==> config.mk <==
export PLATFORM = ihp-sg13g2
export DESIGN_NAME = alu_vectorial
export DESIGN_NICKNAME = d
export VERILOG_FILES = /design/src/rtl/alu_vectorial_pkg.sv /design/src/rtl/alu_vectorial_lane.sv /design/src/rtl/alu_vectorial.sv
export SDC_FILE = /design/constraint.sdc
export NUM_CORES = 1
export LEC_CHECK = 0
export ABC_AREA = 1
export BUFFER_PORTS_ARGS = -buffer_cell sg13g2_buf_1
export CAP_MARGIN = 10
export CORE_UTILIZATION = 45
export DETAILED_ROUTE_END_ITERATION = 8
export GPL_TIMING_DRIVEN = 0
export PLACE_DENSITY = 0.68
export REMOVE_ABC_BUFFERS = 1
export SLEW_MARGIN = 20
export SYNTH_ARGS = -nofsm -noshare
export SYNTH_HDL_FRONTEND = slang
export SYNTH_SLANG_ARGS = --single-unit
==> constraint.sdc <==
create_clock -name clk -period 2.9 [get_ports clk]
set_input_delay 0.58 -clock clk [delete_from_list [all_inputs] [get_ports clk]]
set_output_delay 0.58 -clock clk [all_outputs]
set_load 0.03 [all_outputs]
==> src/rtl/alu_vectorial_pkg.sv <==
// Shared constants for the vector ALU: operation codes and the depth of the
// result history.
package alu_vectorial_pkg;

    localparam logic [2:0] OP_ADD = 3'b000;
    localparam logic [2:0] OP_SUB = 3'b001;
    localparam logic [2:0] OP_AND = 3'b010;
    localparam logic [2:0] OP_OR  = 3'b011;
    localparam logic [2:0] OP_XOR = 3'b100;
    localparam logic [2:0] OP_NOT = 3'b101;
    localparam logic [2:0] OP_SHL = 3'b110;
    localparam logic [2:0] OP_SHR = 3'b111;

    localparam int HIST_DEPTH = 8;

endpackage

==> src/rtl/alu_vectorial_lane.sv <==
// One WIDTH-bit ALU lane: bitwise ops plus an adder with carry-in/carry-out.
// Subtraction is handled here by inverting B; the caller supplies carry-in 1.
module alu_lane
    import alu_vectorial_pkg::*;
#(
    parameter int WIDTH = 4
) (
    input  logic [WIDTH-1:0] i_a,
    input  logic [WIDTH-1:0] i_b,
    input  logic             i_cin,
    input  logic [2:0]       i_op,
    output logic [WIDTH-1:0] o_res,
    output logic             o_cout
);

    logic [WIDTH-1:0] w_b_eff;
    logic [WIDTH:0]   w_sum;

    assign w_b_eff = (i_op == OP_SUB) ? ~i_b : i_b;
    assign w_sum   = {1'b0, i_a} + {1'b0, w_b_eff} + {{WIDTH{1'b0}}, i_cin};
    assign o_cout  = w_sum[WIDTH];

    // Shift codes fall through to the sum; the top level overrides them.
    always_comb begin
        o_res = w_sum[WIDTH-1:0];
        case (i_op)
            OP_AND:  o_res = i_a & i_b;
            OP_OR:   o_res = i_a | i_b;
            OP_XOR:  o_res = i_a ^ i_b;
            OP_NOT:  o_res = ~i_a;
            default: o_res = w_sum[WIDTH-1:0];
        endcase
    end

endmodule

==> src/rtl/alu_vectorial.sv <==
// Vector ALU built from n_alu chained lanes, with registered carry/compare
// flags and an 8-deep shifting history of results on data_out.
module alu_vectorial
    import alu_vectorial_pkg::*;
#(
    parameter int WIDTH = 4,
    parameter int n_alu = 4
) (
    input  logic                                clk,
    input  logic                                rst,
    input  logic [WIDTH*n_alu:0]                a,
    input  logic [WIDTH*n_alu:0]                b,
    input  logic [2:0]                          select,
    output logic                                carry_out,
    output logic                                a_greater,
    output logic                                a_equal,
    output logic                                a_less,
    output logic [HIST_DEPTH*WIDTH*n_alu-1:0]   data_out
);

    localparam int N = WIDTH * n_alu;

    logic [N-1:0] w_a;
    logic [N-1:0] w_b;
    logic         w_unused_b_msb;
    logic [n_alu:0] w_carry;
    logic [N-1:0] w_lane_res;
    logic [N-1:0] w_result;
    logic         w_cout;

    logic [N-1:0] r_hist [HIST_DEPTH];
    logic         r_carry;
    logic         r_greater;
    logic         r_equal;
    logic         r_less;

    assign w_a            = a[N-1:0];
    assign w_b            = b[N-1:0];
    assign w_unused_b_msb = b[N];

    // Subtraction is A + ~B + 1, so the chain is seeded with 1 instead of a[N].
    assign w_carry[0] = (select == OP_SUB) ? 1'b1 : a[N];

    generate
        for (genvar gi = 0; gi < n_alu; gi++) begin : g_lane
            alu_lane #(
                .WIDTH (WIDTH)
            ) u_lane (
                .i_a    (w_a[WIDTH*gi +: WIDTH]),
                .i_b    (w_b[WIDTH*gi +: WIDTH]),
                .i_cin  (w_carry[gi]),
                .i_op   (select),
                .o_res  (w_lane_res[WIDTH*gi +: WIDTH]),
                .o_cout (w_carry[gi+1])
            );
        end
    endgenerate

    always_comb begin
        w_result = w_lane_res;
        w_cout   = 1'b0;
        case (select)
            OP_ADD, OP_SUB: w_cout = w_carry[n_alu];
            OP_SHL: begin
                w_result = {w_a[N-2:0], a[N]};
                w_cout   = w_a[N-1];
            end
            OP_SHR: begin
                w_result = {a[N], w_a[N-1:1]};
                w_cout   = w_a[0];
            end
            default: w_cout = 1'b0;
        endcase
    end

    always_ff @(posedge clk or negedge rst) begin
        if (!rst) begin
            for (int k = 0; k < HIST_DEPTH; k++) begin
                r_hist[k] <= '0;
            end
            r_carry   <= 1'b0;
            r_greater <= 1'b0;
            r_equal   <= 1'b0;
            r_less    <= 1'b0;
        end else begin
            for (int k = HIST_DEPTH - 1; k > 0; k--) begin
                r_hist[k] <= r_hist[k-1];
            end
            r_hist[0] <= w_result;
            r_carry   <= w_cout;
            r_greater <= (w_a > w_b);
            r_equal   <= (w_a == w_b);
            r_less    <= (w_a < w_b);
        end
    end

    assign carry_out = r_carry;
    assign a_greater = r_greater;
    assign a_equal   = r_equal;
    assign a_less    = r_less;

    generate
        for (genvar gi = 0; gi < HIST_DEPTH; gi++) begin : g_out
            assign data_out[N*gi +: N] = r_hist[gi];
        end
    endgenerate

endmodule

==> metrics.md, run 1 <==
| Metric | Value |
|---|---|
| Mapped Area | `0.00974 mm^2` |
| Fin worst setup slack | `170 ps` |
| Hold slack | `194 ps` |
| Total track usage | `8.56%` |
| Yosys warns | `1` |
| CTS buffer count | `49` |
| Final Cycle Share | `94.1%` |
| WS Path Type | `primary input to flip-flop` |
| CP Max Fanout | `8` |
| I/O pin cnt | `171` |
| CTS H-tree lvls | `5` |
| DR WL/cell | `28.0 um` |
| # hold bufs at CTS | `0` |
| Via count | `4,405` |
| Leakage | `611 nW` |
| Die Span X | `182 um` |
| Post-synthesis cell count | `492` |
| Power density over the cells | `453 mW/mm^2` |
| Ratio of cells with drive above 1 in the final layout | `9.23%` |
| Final slew viol count | `0` |
| Max incr delay on CP | `140 ps` |
| Hold Vio Cnt, Final | `0` |
| Nets@finish | `795` |
| Required @ worst endpoint | `3130 ps` |
| Netlist cell types | `24` |
| Final Setup Violations | `0` |
| DRT Pass-1 Iters | `4` |
| Cell Count, Final, Fillers Out | `758` |
| Input/output buffers | `169` |
| DRT Wirelength | `21.2 mm` |
| Mean Syn Cell Area | `19.8 um^2` |
| Failing checks | `max-fanout violations` |
| Starting Density | `46.3%` |
| Worst-Skew Late Latency | `360 ps` |
| Rel. slew slack | `88.5%` |
| Initial antenna violation count | `0` |
| Well tap count | `0` |
| Max cap viols | `0` |
| Detailed Route Iter0 Violations | `300` |
| Number of vias per cell | `5.81` |
| Worst hold-check path type | `flip-flop to flip-flop` |
| Metal4 global-route usage | `0.298%` |
| Max-fanout violation count | `1` |
| DRT antenna net count | `0` |
| Clock Skew | `6.30 ps` |
| Grt Metal3 use | `12.8%` |
| Share of the synthesized area in the top cell type | `66.4%` |
| CP max-delay cell | `o21ai_1` |
| Slew @ Worst Pin | `287 ps` |
| Top post-synthesis cells by area | `dfrbpq_1 (66%), nand2_1 (5.1%), xnor2_1 (4.0%)` |
| VDD IR max | `3.50 mV` |
| Crit path time final | `2730 ps` |
| Critical path startpoint category | `primary input` |
| DP Worst Slack | `-896 ps` |
| GRT overflow | `0` |
| Largest net degree at the start of global routing | `17` |
| Pwr Total | `0.00582 W` |
| CTS clock-pin slew for the worst setup and hold paths | `20 ps` |
| Cell taking the most area after synthesis | `dfrbpq_1` |
| Register area share after synthesis | `66.4%` |
| Cell repeated most along the worst path | `nand2_2` |
| Die area | `0.0332 mm^2` |
| # DRC | `0` |
| Utilization after layout | `61.2%` |
| Seq cells post-synth | `132` |
| Status | `finished, violations left` |
| Critical Path End Type | `flip-flop` |
| Max Freq | `366 MHz` |
| CTS tree | `built` |
| Row cnt | `38` |
| GRT Metal2 Usage | `22.3%` |
| Antenna Cells | `0` |
| Synthesis-to-finish area growth | `32.1%` |
| Root buf cell | `buf_8` |
| Core area | `0.0210 mm^2` |
| Global-route wire length before repair | `32.1 mm` |
| Vias in the first global route | `4,324` |
| Die height | `182 um` |
| Total clock sinks | `132` |
| Gr busiest metal | `Metal2` |
| Arr. time, crit path | `2960 ps` |
| Clock Path Buffers | `3` |
| Inst Count DP | `688` |
| DP HPWL | `16.6 mm` |
| Final estimated routing congestion in global placement | `0.560` |
-- cells in the mapped netlist (all sizes together) --
library cell    n
a21o            2
nor2b           6
and2            4
a21oi          15
nand3b          3
nor3            1
a22oi          26
nand4          12
xnor2          27
xor2           11
buf            17
nor4            2
nor2           31
a221oi          4
nand2b         13
inv            39
nand2          82
o21ai          32
nand3          33
dfrbpq        132
-- flip-flops by register name, summed over array words and instances (netlist names) --
| signal | count |
|---|---|
| carry_out | 1 |
| data_out | 128 |
| a_greater | 1 |
| a_equal | 1 |
| a_less | 1 |
-- metrics by stage --
step	setup TNS, ps	instance area (um^2)
finish	0	12900
global route	-143	12900
CTS	0	12700
detailed placement	-6100	11200
global placement	-111110	10800
floorplan	-495	9610
-- final timing paths --
kind,from,end,slack [ps],depth (start not counted)
min in group asynchronous,rst,data_out[52]$_DFF_PN0_,690,3
worst min-delay path,data_out[47]$_DFF_PN0_,data_out[63]$_DFF_PN0_,190,0
worst max register to register,data_out[111]$_DFF_PN0_,data_out[127]$_DFF_PN0_,2570,0
max in group asynchronous,rst,data_out[27]$_DFF_PN0_,1610,5
worst max-delay path,select[1],data_out[15]$_DFF_PN0_,170,32
worst min register to register,data_out[47]$_DFF_PN0_,data_out[63]$_DFF_PN0_,190,0
-- where the power goes --
group,switching [W],internal (W)
registers,0.0000623,0.00279
clock network,0.000627,0.00163
logic,0.000524,0.000184
-- layout make-up --
type	count	area, um^2
multi-input combinational	304	2940
clock buffer	49	1500
inverter	39	212
sequential	132	6470
timing repair buffer	230	1720
fill	1039	8170
clock inverter	4	21.8
-- cell usage in the layout, fill, tap and decap left out, drive strengths merged --
| cell type | synthesis | routed |
|---|---|---|
| a21o | 2 | 2 |
| a21oi | 15 | 15 |
| a221oi | 4 | 4 |
| a22oi | 26 | 26 |
| and2 | 4 | 4 |
| buf | 17 | 279 |
| dfrbpq | 132 | 132 |
| inv | 39 | 43 |
| nand2 | 82 | 82 |
| nand2b | 13 | 13 |
| nand3 | 33 | 33 |
| nand3b | 3 | 3 |
| nand4 | 12 | 12 |
| nor2 | 31 | 31 |
| nor2b | 6 | 6 |
| nor3 | 1 | 1 |
| nor4 | 2 | 2 |
| o21ai | 32 | 32 |
| xnor2 | 27 | 27 |
| xor2 | 11 | 11 |
-- cell families (layout without fill, tap and decap cells) --
| kind of cell | Yosys count | count (layout) | share of synthesized area [%] |
|---|---|---|---|
| compound gates | 79 | 79 | 8.19 |
| xor+xnor | 38 | 38 | 5.66 |
| buf+inv | 56 | 322 | 3.52 |
| flops | 132 | 132 | 66.4 |
| simple gates | 187 | 187 | 16.2 |
-- what timing repair did --
action / in CTS / in global routing
setup buffers: 2 / 15
setup endpoints to repair: 8 / 5
resized for setup: 6 / 6
pin swaps: 1 / 4
-- worst max-delay path: cells and delay by family --
family,cells,cell delay [ps]
buffers and inverters,4,370
xor gates and xnor gates,2,260
and+or+nand+nor,25,1630
AOI/OAI and AO/OA,1,140
-- routing by layer --
layer | wire, um | share of wire, %
Metal2 | 11100 | 53
Metal3 | 9170 | 43
Metal4 | 910 | 4.3
Metal5 | 0 | 0
Power figures use the tool's default switching activity.
==> run 2: changes to the inputs <==
--- a/config.mk
+++ b/config.mk
@@ -9,6 +9,7 @@
 export BUFFER_PORTS_ARGS = -buffer_cell sg13g2_buf_1
 export CAP_MARGIN = 10
 export CORE_UTILIZATION = 45
+export CTS_BUF_LIST = sg13g2_buf_4 sg13g2_buf_8
 export DETAILED_ROUTE_END_ITERATION = 8
 export GPL_TIMING_DRIVEN = 0
 export PLACE_DENSITY = 0.68
==> run 2 against run 1 <==
Compared with the run above:
- core utilization fell by 1.3 points
- critical endpoint unchanged
- die area did not move
- combinational power rose by 0.8%
- final area fell by 2.0%
- maximum frequency fell by 1.0%
- the flow still finishes with violations (max-fanout violations)
- cell count rose by 0.53%
==> metrics.md, run 2 (same netlist as run 1, synthesis figures left out) <==
| Metric | Value |
|---|---|
| CTS H-tree lvls | `5 (unchanged)` |
| Input/output buffers | `169 (unchanged)` |
| CTS clock-pin slew for the worst setup and hold paths | `20 ps (about the same)` |
| Worst hold-check path type | `flip-flop to flip-flop` |
| CTS tree | `built` |
| Global-route wire length before repair | `31.9 mm (-0.67%)` |
| Final Setup Violations | `0 (unchanged)` |
| Total track usage | `8.49% (-0.071 points)` |
| Failing checks | `max-fanout violations` |
| CP max-delay cell | `o21ai_1` |
| Initial antenna violation count | `0 (unchanged)` |
| Required @ worst endpoint | `3070 ps (-60 ps)` |
| DRT antenna net count | `0 (unchanged)` |
| Hold Vio Cnt, Final | `0 (unchanged)` |
| I/O pin cnt | `171 (unchanged)` |
| Ratio of cells with drive above 1 in the final layout | `9.97% (+0.74 points)` |
| Largest net degree at the start of global routing | `17 (unchanged)` |
| GRT overflow | `0 (unchanged)` |
| Vias in the first global route | `4,320 (-0.093%)` |
| Die height | `182 um (unchanged)` |
| Fillcell total | `1,069 (+2.9%)` |
| Die Span X | `182 um (unchanged)` |
| Max Freq | `363 MHz (-1.0%)` |
| Net Sw Frac | `21.4% (+0.54 points)` |
| DRT Pass-1 Iters | `5 (+1)` |
| Final slew viol count | `0 (unchanged)` |
| Max reg flops | `128 (unchanged)` |
| Critical Path End Type | `flip-flop` |
| Most frequent cells in the layout | `buf_1 (229), dfrbpq_1 (132), nand2_1 (63)` |
| Clock power frac | `33.5% (-5.4 points)` |
| Final estimated routing congestion in global placement | `0.560 (unchanged)` |
| Row cnt | `38 (unchanged)` |
| Seq pwr share | `53.1% (+4.1 points)` |
| Most common cell after layout, fill and taps aside | `buf_1` |
| Inst Count DP | `688 (unchanged)` |
| CP Max Fanout | `8 (unchanged)` |
| Total clock sinks | `132 (unchanged)` |
| Sw Pwr | `0.00115 W (-5.5%)` |
| # hold bufs at CTS | `0 (unchanged)` |
| Critical path startpoint category | `primary input` |
| Slew @ Worst Pin | `284 ps (-3.73 ps)` |
| Clock Path Buffers | `3 (unchanged)` |
| CTS buffer count | `49 (unchanged)` |
| Detailed Route Iter0 Violations | `295 (-1.7%)` |
| Starting Density | `46.3% (unchanged)` |
| Worst-Skew Late Latency | `290 ps (-70 ps)` |
| Status | `finished, violations left` |
| WS Path Type | `primary input to flip-flop` |
| # DRC | `0 (unchanged)` |
| Synthesis-to-finish area growth | `29.4%` |
| Via count | `4,408 (+0.068%)` |
| VDD IR max | `5.30 mV (+51%)` |
| DP HPWL | `16.6 mm (unchanged)` |
| DR WL/cell | `27.7 um (-1.1%)` |
| Well tap count | `0 (unchanged)` |
| Arr. time, crit path | `2930 ps (-30 ps)` |
| Antenna Cells | `0 (unchanged)` |
| Max cap viols | `0 (unchanged)` |
| Crit path time final | `2760 ps (+28.7 ps)` |
| Utilization after layout | `59.9% (-1.3 points)` |
| Root buf cell | `buf_8` |
| CP bufs+invs | `4 (unchanged)` |
| Power density over the cells | `425 mW/mm^2 (-6.0%)` |
| Cell repeated most along the worst path | `nand2_2` |
| Nets@finish | `799 (+0.50%)` |
| Clock Skew | `5.22 ps (-1.08 ps)` |
| Final Cycle Share | `95.1% (+0.99 points)` |
| Cell Count, Final, Fillers Out | `762 (+0.53%)` |
| DRT Wirelength | `21.1 mm (-0.58%)` |
| Core area | `0.0210 mm^2 (unchanged)` |
| Max-fanout violation count | `1 (unchanged)` |
| Comb power frac | `13.3% (+1.1 points)` |
| CP top delay family | `simple AND/OR/NAND/NOR gates` |
| Leakage | `619 nW (+1.2%)` |
| Max incr delay on CP | `150 ps (about the same)` |
| Int Pwr | `0.00421 W (-8.5%)` |
| Die area | `0.0332 mm^2 (unchanged)` |
| Rel. slew slack | `88.7% (+0.15 points)` |
| Number of vias per cell | `5.78 (-0.46%)` |
[run 2: changes by cell type in the layout (fill, tap and decap cells not counted), sizes merged]
cell	change
buf	+4
[run 2: timing repair]
action | in CTS | in global routing
setup buffers | 4 | 17
endpoints found under the setup margin | 8 | 5
pin swaps | 1 | 7
hold endpoints to repair | 0 | 0
gates resized for setup | 8 | 12
[run 2: layout make-up]
cell class                      count  area (um^2)  share of cell area (%)
Inverter                           39          212                    1.68
Sequential cell                   132         6470                    51.3
Timing Repair Buffer              234         1790                    14.2
Clock inverter                      4         21.8                   0.173
Multi-Input combinational cell    304         2960                    23.5
Clock buffer                       49         1160                    9.17
[run 2: stage by stage]
stage	total power [W]	setup TNS (ps)	setup slack [ps]	instance area, um^2	hold WS, ps
after global placement	0.00356	-111110	-893	10800	192
after CTS	0.00538	0	8.13	12400	198
after detailed placement	0.00357	-6100	-896	11200	194
after global routing	0.00554	-109	-45.3	12600	201
after floorplan	0.00327	-495	-157	9610	283
final	0.00536	0	142	12600	195
[run 2: power groups by stage]
stage / Clock (W) / Sequential (W) / Combinational [W]
detailed placement: 0 / 0.00287 / 0.000700
CTS: 0.00182 / 0.00285 / 0.000705
global placement: 0 / 0.00288 / 0.000682
floorplan: 0 / 0.00312 / 0.000152
finish: 0.00180 / 0.00285 / 0.000715
global route: 0.00190 / 0.00287 / 0.000768
[run 2: final timing paths]
path	start	endpoint	slack (ps)	cells past startpoint
setup / recovery	select[2]	data_out[15]$_DFF_PN0_	140	33
hold / removal	data_out[28]$_DFF_PN0_	data_out[44]$_DFF_PN0_	190	0
setup reg to reg	data_out[6]$_DFF_PN0_	data_out[22]$_DFF_PN0_	2590	0
hold reg to reg	data_out[28]$_DFF_PN0_	data_out[44]$_DFF_PN0_	190	0
max in group asynchronous	rst	data_out[27]$_DFF_PN0_	1550	5
min in group asynchronous	rst	data_out[52]$_DFF_PN0_	750	3
[run 2: layer usage]
layer   vias up  track usage, %  wire length (um)
Metal4        0           0.163               945
Metal5        -               0                 0
Metal1     2308               -                 -
Metal3      173            12.9              9200
Metal2     1927            22.0             11000
